===== config.mk =====
export PLATFORM = ihp-sg13g2
export DESIGN_NAME = bus_bridge
export DESIGN_NICKNAME = d
export VERILOG_FILES = /design/src/rtl/bus_bridge_pkg.sv /design/src/rtl/bus_bridge_edge_detect.sv /design/src/rtl/bus_bridge.sv
export SDC_FILE = /design/constraint.sdc
export NUM_CORES = 1
export LEC_CHECK = 0
export ABC_AREA = 1
export ABC_CLOCK_PERIOD_IN_PS = 2900
export BUFFER_PORTS_ARGS = -buffer_cell sg13g2_buf_2
export CORE_MARGIN = 17
export CORE_UTILIZATION = 30
export DETAILED_ROUTE_END_ITERATION = 16
export GPL_ROUTABILITY_DRIVEN = 0
export PLACE_DENSITY = 0.54
export SLEW_MARGIN = 5
export SYNTH_ARGS = -nofsm -noshare
export SYNTH_HDL_FRONTEND = slang
export SYNTH_SLANG_ARGS = --single-unit
export TNS_END_PERCENT = 5

===== constraint.sdc =====
create_clock -name i_cpu_clk -period 2.9 [get_ports i_cpu_clk]
set_input_delay 0.58 -clock i_cpu_clk [delete_from_list [all_inputs] [get_ports i_cpu_clk]]
set_output_delay 0.58 -clock i_cpu_clk [all_outputs]
set_load 0.01 [all_outputs]

===== src/rtl/bus_bridge_pkg.sv =====
// Shared constants for the CPU-to-memory/IO bridge: bus widths, FSM states
// and the value returned to the CPU when a memory access times out.
package bus_bridge_pkg;

    localparam int DATA_W    = 32;
    localparam int ADDR_W    = 32;
    localparam int IO_ADDR_W = 16;
    localparam int CNT_W     = 10;

    localparam logic [DATA_W-1:0] DEAD_BEEF = 32'hDEAD_BEEF;

    typedef enum logic [1:0] {
        ST_IDLE,
        ST_MEM,
        ST_IO,
        ST_DONE
    } state_t;

endpackage


===== src/rtl/bus_bridge_edge_detect.sv =====
// Registers the CPU request strobe and flags its rising level change.
module bus_edge_detect (
    input  logic clk,
    input  logic rst_n,
    input  logic strobe,
    output logic rise
);

    logic strobe_q;

    always_ff @(posedge clk) begin
        if (!rst_n) strobe_q <= 1'b0;
        else        strobe_q <= strobe;
    end

    assign rise = strobe & ~strobe_q;

endmodule


===== src/rtl/bus_bridge.sv =====
// CPU bus bridge: decodes each strobed request to a memory port (ack-based
// with timeout) or an IO port (fixed wait states) and returns read data.
module bus_bridge
    import bus_bridge_pkg::*;
#(
    parameter logic [ADDR_W-1:0] IO_BASE     = 32'hFFFF_0000,
    parameter int                IO_WAIT     = 2,
    parameter int                MEM_TIMEOUT = 255
) (
    input  logic                 i_cpu_clk,
    input  logic                 i_rst_n,
    input  logic                 i_bus_clk,
    input  logic                 i_bus_we,
    input  logic [ADDR_W-1:0]    i_bus_addr,
    input  logic [DATA_W-1:0]    i_bus_data,
    output logic [DATA_W-1:0]    o_bus_data,
    output logic                 o_bus_data_ready,
    output logic                 o_mem_req,
    output logic                 o_mem_we,
    output logic [ADDR_W-1:0]    o_mem_addr,
    output logic [DATA_W-1:0]    o_mem_wdata,
    input  logic [DATA_W-1:0]    i_mem_rdata,
    input  logic                 i_mem_ack,
    output logic                 o_io_sel,
    output logic                 o_io_we,
    output logic [IO_ADDR_W-1:0] o_io_addr,
    output logic [DATA_W-1:0]    o_io_wdata,
    input  logic [DATA_W-1:0]    i_io_rdata,
    output logic                 o_err,
    output logic                 o_overrun
);

    state_t            state, next_state;
    logic              req_edge;
    logic              accept, mem_done, timeout, io_last;
    logic              hold_we;
    logic [ADDR_W-1:0] hold_addr;
    logic [DATA_W-1:0] hold_data;
    logic [CNT_W-1:0]  cnt;

    bus_edge_detect u_edge (
        .clk    (i_cpu_clk),
        .rst_n  (i_rst_n),
        .strobe (i_bus_clk),
        .rise   (req_edge)
    );

    always_ff @(posedge i_cpu_clk) begin
        if (!i_rst_n) state <= ST_IDLE;
        else          state <= next_state;
    end

    always_comb begin
        next_state = state;
        accept     = 1'b0;
        mem_done   = 1'b0;
        timeout    = 1'b0;
        io_last    = 1'b0;
        o_mem_req  = 1'b0;
        o_io_sel   = 1'b0;
        case (state)
            ST_IDLE: begin
                if (req_edge) begin
                    accept     = 1'b1;
                    next_state = (i_bus_addr >= IO_BASE) ? ST_IO : ST_MEM;
                end
            end
            ST_MEM: begin
                o_mem_req = 1'b1;
                // An ack in the final counted cycle still completes normally.
                if (i_mem_ack) begin
                    mem_done   = 1'b1;
                    next_state = ST_DONE;
                end else if (cnt == CNT_W'(MEM_TIMEOUT - 1)) begin
                    timeout    = 1'b1;
                    next_state = ST_DONE;
                end
            end
            ST_IO: begin
                o_io_sel = 1'b1;
                if (cnt == CNT_W'(IO_WAIT - 1)) begin
                    io_last    = 1'b1;
                    next_state = ST_DONE;
                end
            end
            ST_DONE: next_state = ST_IDLE;
            default: next_state = ST_IDLE;
        endcase
    end

    always_ff @(posedge i_cpu_clk) begin
        if (!i_rst_n) begin
            hold_we          <= 1'b0;
            hold_addr        <= '0;
            hold_data        <= '0;
            cnt              <= '0;
            o_bus_data       <= '0;
            o_bus_data_ready <= 1'b1;
            o_err            <= 1'b0;
            o_overrun        <= 1'b0;
        end else begin
            if (accept) begin
                hold_we          <= i_bus_we;
                hold_addr        <= i_bus_addr;
                hold_data        <= i_bus_data;
                o_bus_data_ready <= 1'b0;
            end
            if (req_edge && state != ST_IDLE) o_overrun <= 1'b1;
            if (state == ST_MEM || state == ST_IO) cnt <= cnt + 1'b1;
            else                                   cnt <= '0;
            if (mem_done && !hold_we) o_bus_data <= i_mem_rdata;
            if (io_last && !hold_we)  o_bus_data <= i_io_rdata;
            if (timeout) begin
                o_bus_data <= DEAD_BEEF;
                o_err      <= 1'b1;
            end
            if (state == ST_DONE) o_bus_data_ready <= 1'b1;
        end
    end

    assign o_mem_we    = o_mem_req & hold_we;
    assign o_mem_addr  = hold_addr;
    assign o_mem_wdata = hold_data;
    assign o_io_we     = o_io_sel & hold_we;
    assign o_io_addr   = hold_addr[IO_ADDR_W-1:0];
    assign o_io_wdata  = hold_data;

endmodule


### Yosys cells after proc, flatten, opt, wreduce, memory -nomap -nowiden

Cells that the tools add are included.

| word-level totals | value |
|---|---|
| memory bits (read-only) | 0 |
| word-level logic and storage cells | 59 |
| latch bits | 0 |
| memories kept | 0 |
| input port bits | 133 |
| flip-flop bits (word level) | 113 |
| bits in writable memories | 0 |

| operators by class | value |
|---|---|
| order comparisons | 1 |
| divide/modulo/power cells | 0 |
| muxes and demuxes | 20 |
| equality and inequality tests | 8 |
| reductions and logical operators | 13 |
| shift operators | 0 |
| bitwise logic cells | 5 |
| multipliers | 0 |
| $add $sub $neg | 1 |

Operators by type and width:

| operator | count |
|---|---|
| $mux W32 | 3 |
| $ge A32 B32 Y1 const B | 1 |
| $mux W1 | 11 |
| $add A10 B1 Y10 const B | 1 |
| $eq A10 B1 Y1 const B | 1 |
| $eq A10 B8 Y1 const B | 1 |
| $mux W2 | 5 |
| $pmux W2 S4 | 1 |
| $eq A2 B2 Y1 const B | 2 |
| $ne A2 B2 Y1 const B | 2 |
| $reduce_bool A2 Y1 | 2 |
| $reduce_or A2 Y1 | 2 |
| $and A1 B1 Y1 | 3 |
| $logic_and A1 B1 Y1 | 3 |
| $ne A3 B3 Y1 const B | 1 |
| $reduce_and A3 Y1 | 1 |
| $reduce_bool A3 Y1 | 1 |
| $eq A2 B1 Y1 const B | 1 |
| $logic_not A2 Y1 | 1 |
| $not A1 Y1 | 2 |
| $reduce_and A2 Y1 | 1 |
| $logic_not A1 Y1 | 1 |
| $logic_or A1 B1 Y1 | 1 |

### Logic depth before layout (Yosys ltp)

Gate-level depths: netlist (run 1).

| logic depth | value |
|---|---|
| depth in word-level cells | 6 |
| gate-level depth with buffers | 11 |

### Modules after synthesis

Synthesis (run 1) repeated with hierarchy kept, for this count alone.

| second synthesis, totals | value |
|---|---|
| cell total of the unflattened synthesis | 701 |
| area total of the unflattened synthesis | 10255.0 um^2 |

Modules (own cells, without submodules):

| module | cells an instance | area each (um^2) | times used |
|---|---|---|---|
| bus_bridge | 695 | 10162.5 | 1 |
| bus_edge_detect | 6 | 92.5 | 1 |

### Worst setup path after synthesis (run 1)

Ideal clock, no wire load.

| timing | value |
|---|---|
| path kind | input to register |
| from | in i_bus_clk |
| to | reg hold_addr[10], in the netlist o_mem_addr[10] |
| stages | 8 |
| library setup time | 126 ps |
| arrival | 1196 ps |
| buffers on the path | 3 |
| data required time | 2774 ps |
| path slack | 1578 ps |
| cells stage by stage | inv_1 -> nor2_1 -> nand2_1 -> buf_1 -> buf_2 -> buf_1 -> o21ai_1 -> a21oi_1 |

| between the ends | value |
|---|---|
| longest elaborated chain between the ends | 3 |

Ends and longest elaborated chain:

| what | RTL line | text |
|---|---|---|
| from (decl) | bus_bridge.sv:12 | `input logic i_bus_clk,` |
| $and A1 B1 Y1 | bus_bridge_edge_detect.sv:16 | `assign rise = strobe & ~strobe_q;` |
| $mux W1 | bus_bridge.sv:63 | `if (req_edge) begin` |
| $mux W1 | bus_bridge.sv:61 | `case (state)` |
| to (signal assigned) | bus_bridge.sv:104 | `hold_addr <= i_bus_addr;` |
| to (decl) | bus_bridge.sv:37 | `logic [ADDR_W-1:0] hold_addr;` |

No other way between the ends.
A chain may end at the register's enable or synchronous reset.

### Final worst setup path (run 1)

| timing | value |
|---|---|
| from | reg state[1] |
| to | reg o_bus_data[20] |

| between the ends | value |
|---|---|
| longest elaborated chain between the ends | 4 |
| elaborated cells between the ends (all ways) | 10 |

Ends and longest elaborated chain:

| what | RTL line | text |
|---|---|---|
| from (decl) | bus_bridge.sv:33 | `state_t state, next_state;` |
| from (signal assigned) | bus_bridge.sv:50 | `else state <= next_state;` |
| $eq A2 B2 Y1 / $eq A2 B1 Y1 (equally long branches) | bus_bridge.sv:61 |  |
| $mux W1 | bus_bridge.sv:61 |  |
| $logic_and A1 B1 Y1, on equally long branches | bus_bridge.sv:112, bus_bridge.sv:111 |  |
| $mux W32 / $reduce_bool A2 Y1 (equally long branches) | - |  |
| to (signal assigned) | bus_bridge.sv:111 | `if (mem_done && !hold_we) o_bus_data <= i_mem_rdata;` |
| to (signal assigned) | bus_bridge.sv:112 | `if (io_last && !hold_we) o_bus_data <= i_io_rdata;` |
| to (decl) | bus_bridge.sv:16 | `output logic [DATA_W-1:0] o_bus_data,` |

Several ways; a longest one is shown, not always the timed one.

==> flow_metrics.py, run 1 <==
metrics = {
    "sta": {
        "skew_ps": 4.504,
        "slew_headroom_pct": 87.75,
        "hold_viol_final": 0,
        "fin_ws_ps": 1255,
        "drv_fanout": 1,
        "fmax_ghz": 0.6080,
        "setup_violations": 0,
        "min_period_ps": 1645,
        "period_share_pct": 56.72,
        "slew_violations": 0,
        "grt_setup_unrepaired": "false",
        "tightestPinTransition_ps": 307.1,
        "setup_tns_ps": 0,
        "fin_hold_ws_ps": 282.7,
    },
    "worst_setup_path": {
        "crit_type": "reg2reg",
        "start_kind": "flip-flop",
        "reg2reg_slack_ps": 1260,
        "cp-end-kind": "flip-flop",
        "critical_path_arrival_ps": 1880,
        "cp_max_fo": 8,
        "required_ps": 3130,
    },
    "cells_and_area": {
        "drive_gt1_share_pct": 31.57,
        "diodes": 0,
        "fin_util_pct": 44.52,
        "syn2layout_area_growth_pct": 45.52,
        "final_cell_count_no_fill": 1118,
        "fill_cells": 2114,
        "fin_nets": 1238,
    },
    "pwr": {
        "p_leak_uw": 1.242,
        "p_clk_share_pct": 36.6,
        "p_comb_share_pct": 19.3,
        "p_int_uw": 4767,
        "p_switching_uw": 1468,
        "switching_share_pct": 23.54,
        "pwr-share-seq_pct": 44.1,
        "p_per_area_mw_per_mm2": 420.0,
        "irDropWorstVdd_mv": 5.156,
    },
    "yosys": {
        "syn_area_mm2": 0.01020,
        "synth_top_area_share_pct": 54.25,
        "yosys.area.top_type": "dfrbpq_1",
        "synth_common_cells": "113 x dfrbpq_1, 100 x nand2_1, 96 x inv_1",
        "synth_ff_type": "dfrbpq_1",
        "yosysSeqAreaShare_pct": 54.25,
        "synth.distinct_cells": 24,
        "synth-seq-cells": 113,
        "yosysWarnings": 1,
        "avgSynthCellArea_um2": 14.75,
        "yosysMostFrequentCell": "dfrbpq_1",
        "ys_top_cells_by_area": "dfrbpq_1 54%, a21oi_1 8.3%, nand2_1 7.1%",
        "synth_cells": 692,
    },
    "global_route": {
        "grt_max_degree": 17,
        "grt_first_pass_wirelength_mm": 38.71,
        "grt_pass1_vias": 5673,
        "overflow": 0,
        "antenna_found_initial": 0,
        "grtUsageTotal_pct": 7.140,
    },
    "place": {
        "detailed_place_hpwl_mm": 21.38,
        "numPortBuffers": 283,
        "place_inst": 1054,
        "dp_slack_ps": 1117,
    },
    "detailed_routing": {
        "drc": 0,
        "firstDrtPassIters": 4,
        "wirelength_mm": 26.09,
        "drtAntennaViolNets": 0,
        "wl_per_cell_um": 23.34,
        "via_per_inst": 4.726,
        "vias": 5284,
        "drt_iter0_drc": 150,
    },
    "cts": {
        "cts_tree": "built",
        "insertion_delay_ps": 360,
        "postCtsHoldBufs": 0,
        "postCtsSetupBuffers": 0,
        "cts_sinks": 113,
        "cts_made_buffers": 49,
        "path_clk_slew_ps": 20,
        "ctsResizeCount": 0,
        "clockBufferDepth": 3,
        "cts-root-buf": "buf_8",
        "htreeDepth": 5,
    },
    "floorplanning": {
        "num_rows": 48,
        "die_w_um": 218.4,
        "ioPinCount": 284,
        "nWellTaps": 0,
        "core_mm2": 0.03336,
        "die_area_mm2": 0.04771,
        "initial_core_util_pct": 30.59,
        "fp.dieH_um": 218.4,
    },
    "job": {
        "maxCapViolCount": 0,
    },
    "status": {
        "violations": "fanout limit",
        "status": "finished, violations left",
    },
    "hold_path": {
        "hold_class": "reg2reg",
    },
}
## area by class of cell
cell class                      count  area, µm²  area share, %
Clock buffer                       49       1504          10.13
Multi-Input combinational cell    394       3407          22.95
Inverter                           99      555.2          3.739
Clock inverter                     15      81.65         0.5499
Sequential cell                   113       5536          37.28
Timing Repair Buffer              335       2945          19.83
Tie cell                          113      820.1          5.523
## metal layers
| layer | routed length [µm] | track usage [%] |
|---|---|---|
| Metal2 | 12670 | 15.37 |
| Metal3 | 13340 | 13.33 |
| Metal4 | 87 | 0 |
| Metal5 | 0 | 0 |
## cells in the final DEF (no fill, tap or decap)
| master | instances |
|---|---|
| a21oi_1 | 93 |
| a22oi_1 | 8 |
| and2_1 | 1 |
| buf_1 | 52 |
| buf_16 | 16 |
| buf_2 | 283 |
| buf_8 | 33 |
| dfrbpq_1 | 113 |
| inv_1 | 111 |
| inv_4 | 3 |
| nand2_1 | 100 |
| nand2_2 | 2 |
| nand2b_1 | 4 |
| nand2b_2 | 11 |
| nand3_1 | 15 |
| nand4_1 | 5 |
| nor2_1 | 49 |
| nor2_2 | 4 |
| nor2b_1 | 16 |
| nor3_1 | 9 |
| nor3_2 | 1 |
| nor4_1 | 1 |
| o21ai_1 | 75 |
| tiehi | 113 |
## sequential cells by signal, indices dropped and copies added (netlist names)
signal / flops
o_mem_addr: 32
o_io_wdata: 32
state: 2
o_overrun: 1
cnt: 10
o_bus_data: 32
u_edge.strobe_q: 1
hold_we: 1
o_bus_data_ready: 1
o_err: 1
## worst max-delay path: stages (launching register included)
cell,delay (ps)
dfrbpq_1,220
nand2_2,140
nor2_2,160
nand3_1,280
nand2b_2,110
inv_4,60
buf_1,110
buf_1,140
buf_1,170
nand2_1,70
a21oi_1,70
## power by group through the flow
stage	Combinational [µW]	Clock, µW	Sequential (µW)
global placement	1220	0	2760
CTS	1220	2320	2760
finish	1200	2280	2750
floorplan	623	0	2790
global route	1340	2410	2780
detailed placement	1220	0	2770
## per-stage QoR
step | instance area (µm²) | power (µW)
6_report | 14850 | 6237
5_1_grt | 14850 | 6533
4_1_cts | 14850 | 6303
3_5_place_dp | 13260 | 3986
3_3_place_gp | 13260 | 3981
2_1_floorplan | 11020 | 3413
## worst paths after layout
| check | from | endpoint | cells past startpoint |
|---|---|---|---|
| worst max register to register | state[1] | o_bus_data[20] | 10 |
| worst min register to register | o_mem_addr[22] | o_mem_addr[22] | 2 |
| worst max-delay path | state[1] | o_bus_data[20] | 10 |
| worst min-delay path | o_mem_addr[22] | o_mem_addr[22] | 2 |
## cell families after synthesis
group	synth area share, %
simple gates	17.60
compound gates	15.79
flops	54.25
buf+inv	12.29
other cells	0.07113
No activity file was read; power rests on OpenSTA's default activity.
==> inputs of run 2 (changes only) <==
- ABC_AREA: 1 -> 0
- ABC_CLOCK_PERIOD_IN_PS: 2900 -> 1600
- clock period: 2.9 -> 1.6 ns (I/O delays scaled with it)
==> run 2 against run 1 <==
The flow still finishes with violations (fanout limit). Clock-buffer cell count unchanged. Global-route usage increased by 0.45 points. Via count down 0.19%. Cell count shrank 6.3%. Wire length is 4.2% higher. Non-clock buffer count rose by 17. First-iteration DRC count is 2.0% higher. Combinational power decreased by 44%. Critical endpoint is now o_mem_we. Largest cell class unchanged.
==> flow_metrics.py, run 2 <==
metrics = {
    "sta": {
        "min_period_ps": 1465,
        "skew_ps": 4.655,
        "fmax_ghz": 0.6826,
        "drv_fanout": 1,
        "slew_headroom_pct": 88.70,
        "slew_violations": 0,
        "grt_setup_unrepaired": "true",
        "period_share_pct": 91.56,
        "setup_tns_ps": 0,
        "tightestPinTransition_ps": 283.3,
        "hold_viol_final": 0,
        "setup_violations": 0,
    },
    "worst_setup_path": {
        "crit_start": "state[1]",
        "reg2reg_slack_ps": 140,
        "cp_max_fo": 6,
        "slowest_delay_ps": 210,
        "crit_slowest_cell": "dfrbpq_1",
        "reg2reg_to": "o_bus_data[20]",
        "crit_type": "reg2out",
        "critical_path_arrival_ps": 1140,
        "path_cells": "nand2b_1 > buf_2 > inv_2 > and2_1 > buf_2",
        "r2r_cells": 6,
        "crit_top_cell": "buf_2",
        "r2r_start": "state[0]",
        "required_ps": 1280,
        "cp-end-kind": "output port",
        "endpoint": "o_mem_we",
        "start_kind": "flip-flop",
    },
    "pwr": {
        "irDropWorstVdd_mv": 22.82,
        "p_comb_share_pct": 7.6,
        "p_switching_uw": 1603,
        "p_clk_share_pct": 46.6,
        "p_leak_uw": 1.173,
        "power_uw": 8920,
        "pwr-share-seq_pct": 45.8,
        "switching_share_pct": 17.98,
        "p_int_uw": 7315,
        "p_per_area_mw_per_mm2": 607.6,
    },
    "place": {
        "detailed_place_hpwl_mm": 22.09,
        "placed_area_mm2": 0.01309,
        "place_inst": 984,
        "numPortBuffers": 283,
    },
    "cells_and_area": {
        "diodes": 0,
        "fin_nets": 1168,
        "final_cell_count_no_fill": 1048,
        "fin_util_pct": 45.66,
        "multi_input_area_mm2": 0.003475,
        "syn2layout_area_growth_pct": 48.70,
        "fill_cells": 2012,
        "layout_common_cells": "290 x buf_2, 134 x nand2_1, 113 x dfrbpq_1, 113 x tiehi, 106 x a21oi_1",
        "register_area_mm2": 0.005536,
        "final_area_mm2": 0.01468,
        "drive_gt1_share_pct": 33.30,
        "final_common_cell": "buf_2",
    },
    "detailed_routing": {
        "drc": 0,
        "wl_metal3_mm": 11.30,
        "wirelength_mm": 27.19,
        "firstDrtPassIters": 4,
        "drt_iter0_drc": 153,
        "via_per_inst": 5.032,
        "route.metal4.wl_um": 324,
        "wl_per_cell_um": 25.95,
        "wl_metal2_mm": 15.57,
        "highest_layer": "Metal4",
        "vias": 5274,
        "drtAntennaViolNets": 0,
    },
    "floorplanning": {
        "die_area_mm2": 0.04640,
        "die_w_um": 215.4,
        "core_mm2": 0.03215,
        "ioPinCount": 284,
        "num_rows": 47,
        "initial_core_util_pct": 30.71,
        "nWellTaps": 0,
        "fp.dieH_um": 215.4,
    },
    "yosys": {
        "synth_xor_area_share_pct": 1.176,
        "ys_top_cells_by_area": "dfrbpq_1 56%, nand2_1 9.9%, a21oi_1 9.7%",
        "yosysSeqAreaShare_pct": 56.08,
        "synth_common_cells": "134 x nand2_1, 113 x dfrbpq_1, 106 x a21oi_1",
        "yosys.area.top_type": "dfrbpq_1",
        "synth-compound-area-share_pct": 16.50,
        "synth_comb_area_leader": "simple AND/OR/NAND/NOR gates",
        "synth_mux_area_share_pct": 0.9190,
        "synth_top_area_share_pct": 56.08,
        "synth-seq-cells": 113,
        "avgSynthCellArea_um2": 16.18,
        "syn_area_mm2": 0.009872,
        "synth_cells": 610,
        "yosysMostFrequentCell": "nand2_1",
        "yosys.area_share.simple_pct": 16.60,
        "synth_ff_type": "dfrbpq_1",
        "synth.distinct_cells": 31,
        "yosysWarnings": 1,
    },
    "cts": {
        "clockBufferDepth": 3,
        "cts_made_buffers": 49,
        "insertion_delay_ps": 370,
        "htreeDepth": 5,
        "path_clk_slew_ps": 20,
        "cts_sinks": 113,
        "cts_tree": "built",
        "cts-root-buf": "buf_8",
    },
    "global_route": {
        "grtUsageTotal_pct": 7.589,
        "antenna_found_initial": 0,
        "overflow": 0,
        "grt_max_degree": 17,
        "grt_first_pass_wirelength_mm": 39.84,
        "grt_pass1_vias": 5724,
    },
    "status": {
        "status": "finished, violations left",
        "violations": "fanout limit",
    },
    "hold_path": {
        "hold_class": "in2reg",
    },
    "job": {
        "maxCapViolCount": 0,
    },
}
## run 2: cell type report
| cell class | instances | share of cell area (%) |
|---|---|---|
| Sequential cell | 113 | 37.71 |
| Timing Repair Buffer | 352 | 21.18 |
| Tie cell | 113 | 5.586 |
| Clock inverter | 15 | 0.5562 |
| Inverter | 28 | 1.051 |
| Multi-Input combinational cell | 378 | 23.67 |
| Clock buffer | 49 | 10.25 |
## run 2: worst max-delay path, delay by kind of cell, from the launching register on
kind                   cells  cell delay (ps)
buffers and inverters      3              300
and+or+nand+nor            2              260
DFF                        1              210
## run 2: how the worst min path moves through the flow
stage | cells after the start | from | end
finish | 2 | i_bus_clk | u_edge.strobe_q
global route | 2 | i_bus_clk | u_edge.strobe_q
CTS | 2 | i_bus_clk | u_edge.strobe_q
detailed placement | 2 | o_err | o_err
global placement | 2 | o_mem_addr[25] | o_mem_addr[25]
floorplan | 2 | o_err | o_err
## run 2: stage by stage
stage                     hold slack, ps  setup WS [ps]
final                              112.8          135.0
after global routing               77.89         -1.492
after CTS                          88.08          50.71
after detailed placement           285.4          135.0
after global placement             283.8          153.8
after floorplan                    295.1          381.4
## run 2: logic make-up after synthesis
logic type / after synthesis
AND/OR/NAND/NOR: 202
AO/OA/AOI/OAI: 163
buffers and inverters: 118
flip-flops: 113
XOR/XNOR: 8
multiplexers: 5
other: 1
## run 2: repair_timing
item,CTS,global route
setup endpoints to repair,1,1
gates resized for setup,1,1
hold buffers,0,0
setup buffers,0,0
## run 2: metal layers
metal / up-vias / global-route usage, %
Metal5: - / 0
Metal4: 0 / 0
Metal3: 48 / 11.65
Metal2: 2374 / 19.54
Metal1: 2852 / -
## run 2: power by group through the flow
stage               Combinational, µW  Sequential [µW]  Clock (µW)
finish                            675             4090        4160
global route                      750             4100        4380
CTS                               683             4090        4230
detailed placement                680             4120           0
global placement                  677             4120           0
floorplan                         306             4120           0
==> inputs of run 3 (changes only) <==
- CTS_BUF_LIST: unset -> sg13g2_buf_4 sg13g2_buf_8
==> run 3 against run 2 <==
The flow still finishes with violations (fanout limit). Wire length is 0.14% higher. Via count is 0.19% lower. Cell count is the same. Global-route usage about the same. Critical path depth unchanged. Sequential power about the same. Non-clock buffer count unchanged. Clock power shrank 20%. Worst hold slack improved by 65 ps. Combinational power about the same. First-iteration DRC count up 8.5%. Die area unchanged. Critical path type unchanged.
==> flow_metrics.py, run 3 (synthesis gave the netlist of run 2 again) <==
metrics = {
    "sta": {
        "hold_viol_final": 0,
        "fmax_ghz": 0.6948,
        "period_share_pct": 89.95,
        "setup_tns_ps": 0,
        "skew_ps": 5.712,
        "setup_violations": 0,
        "grt_setup_unrepaired": "false",
        "min_period_ps": 1439,
        "fin_ws_ps": 160.8,
        "fin_hold_ws_ps": 178.2,
        "drv_fanout": 1,
        "tightestPinTransition_ps": 277.0,
        "slew_violations": 0,
        "slew_headroom_pct": 88.95,
    },
    "detailed_routing": {
        "firstDrtPassIters": 4,
        "wl_per_cell_um": 25.98,
        "route.metal4.wl_um": 342,
        "wl_metal2_mm": 15.56,
        "drc": 0,
        "drtAntennaViolNets": 0,
        "drt_iter0_drc": 166,
        "wirelength_mm": 27.23,
        "vias": 5264,
        "via_per_inst": 5.023,
        "wl_metal3_mm": 11.33,
    },
    "global_route": {
        "antenna_found_initial": 0,
        "grtUsageTotal_pct": 7.621,
        "grt_first_pass_wirelength_mm": 39.84,
        "grt_max_degree": 17,
        "overflow": 0,
        "grt_pass1_vias": 5715,
    },
    "worst_setup_path": {
        "r2r_cells": 6,
        "crit_slowest_cell": "dfrbpq_1",
        "start_kind": "flip-flop",
        "crit_start": "state[1]",
        "critPathTopFamily": "buffers and inverters",
        "r2r_start": "state[0]",
        "reg2reg_slack_ps": 160,
        "path_cells": "nand2b_1 > buf_1 > inv_2 > and2_1 > buf_2",
        "critical_path_arrival_ps": 1120,
        "worst-path-buf-inv": 3,
        "slowest_delay_ps": 210,
        "crit_type": "reg2out",
        "cp_max_fo": 6,
        "reg2reg_to": "o_bus_data[20]",
        "cp-end-kind": "output port",
        "required_ps": 1280,
    },
    "hold_path": {
        "hold_class": "in2reg",
        "holdPathStages": 2,
        "min_from": "i_bus_clk",
        "whs_endpoint": "u_edge.strobe_q",
    },
    "job": {
        "maxCapViolCount": 0,
    },
    "place": {
        "numPortBuffers": 283,
        "detailed_place_hpwl_mm": 22.09,
        "dp_slack_ps": 135.0,
        "placed_area_mm2": 0.01309,
        "place_inst": 984,
    },
    "cells_and_area": {
        "multi_input_area_mm2": 0.003475,
        "layout_common_cells": "289 x buf_2, 134 x nand2_1, 113 x dfrbpq_1, 113 x tiehi, 106 x a21oi_1",
        "final_area_mm2": 0.01433,
        "syn2layout_area_growth_pct": 45.16,
        "final_common_cell": "buf_2",
        "fin_nets": 1168,
        "final_cell_count_no_fill": 1048,
        "register_area_mm2": 0.005536,
        "diodes": 0,
        "fill_cells": 2042,
        "drive_gt1_share_pct": 33.21,
    },
    "floorplanning": {
        "core_mm2": 0.03215,
        "die_w_um": 215.4,
        "fp.dieH_um": 215.4,
        "die_area_mm2": 0.04640,
        "ioPinCount": 284,
        "num_rows": 47,
        "initial_core_util_pct": 30.71,
        "nWellTaps": 0,
    },
    "cts": {
        "postCtsSetupBuffers": 0,
        "cts_tree": "built",
        "insertion_delay_ps": 300,
        "htreeDepth": 5,
        "cts_made_buffers": 49,
        "cts-root-buf": "buf_8",
        "path_clk_slew_ps": 20,
        "clockBufferDepth": 3,
        "ctsResizeCount": 0,
        "cts_sinks": 113,
        "postCtsHoldBufs": 0,
    },
    "status": {
        "status": "finished, violations left",
        "violations": "fanout limit",
    },
    "pwr": {
        "irDropWorstVdd_mv": 22.87,
        "p_leak_uw": 1.182,
        "p_per_area_mw_per_mm2": 563.7,
    },
}
run 3: power by group:
part	switching, µW	total (µW)	internal, µW
clock	1050	3310	2260
combinational	367	675	308
sequential	67.3	4090	4020
total	1490	8080	6590
run 3: layer usage:
metal / global-route usage (%) / share of wire, % / vias to the layer above
Metal4: 0 / 1.3 / 0
Metal1: - / - / 2852
Metal2: 19.55 / 57 / 2358
Metal3: 11.74 / 42 / 54
Metal5: 0 / 0 / -
run 3: how the worst max path moves through the flow:
stage,end,slack [ps],cells past startpoint
5_1_grt,o_bus_data[22],3,6
2_1_floorplan,o_bus_data[10],380,8
4_1_cts,o_mem_we,60,5
6_report,o_mem_we,160,5
3_3_place_gp,o_bus_data[29],150,6
3_5_place_dp,o_bus_data[14],130,6
run 3: area by class of cell:
cell class / instances / share of cell area [%]
Tie cell: 113 / 5.723
Sequential cell: 113 / 38.63
Clock buffer: 49 / 8.065
Timing Repair Buffer: 352 / 21.69
Multi-Input combinational cell: 378 / 24.25
Clock inverter: 15 / 0.5698
Inverter: 28 / 1.076
run 3: stage by stage:
step           utilization [%]  total power, µW
3_5_place_dp             40.72             4800
3_3_place_gp             40.67             4795
2_1_floorplan                -             4430
4_1_cts                  44.57             8155
5_1_grt                  44.57             8389
6_report                 44.57             8078
run 3: worst reg2reg max path, stage by stage (launching register included):
cell	delay (ps)
dfrbpq_1	210
nand2b_2	170
nor4_2	270
and2_1	250
buf_1	220
a22oi_1	110
a21oi_1	80
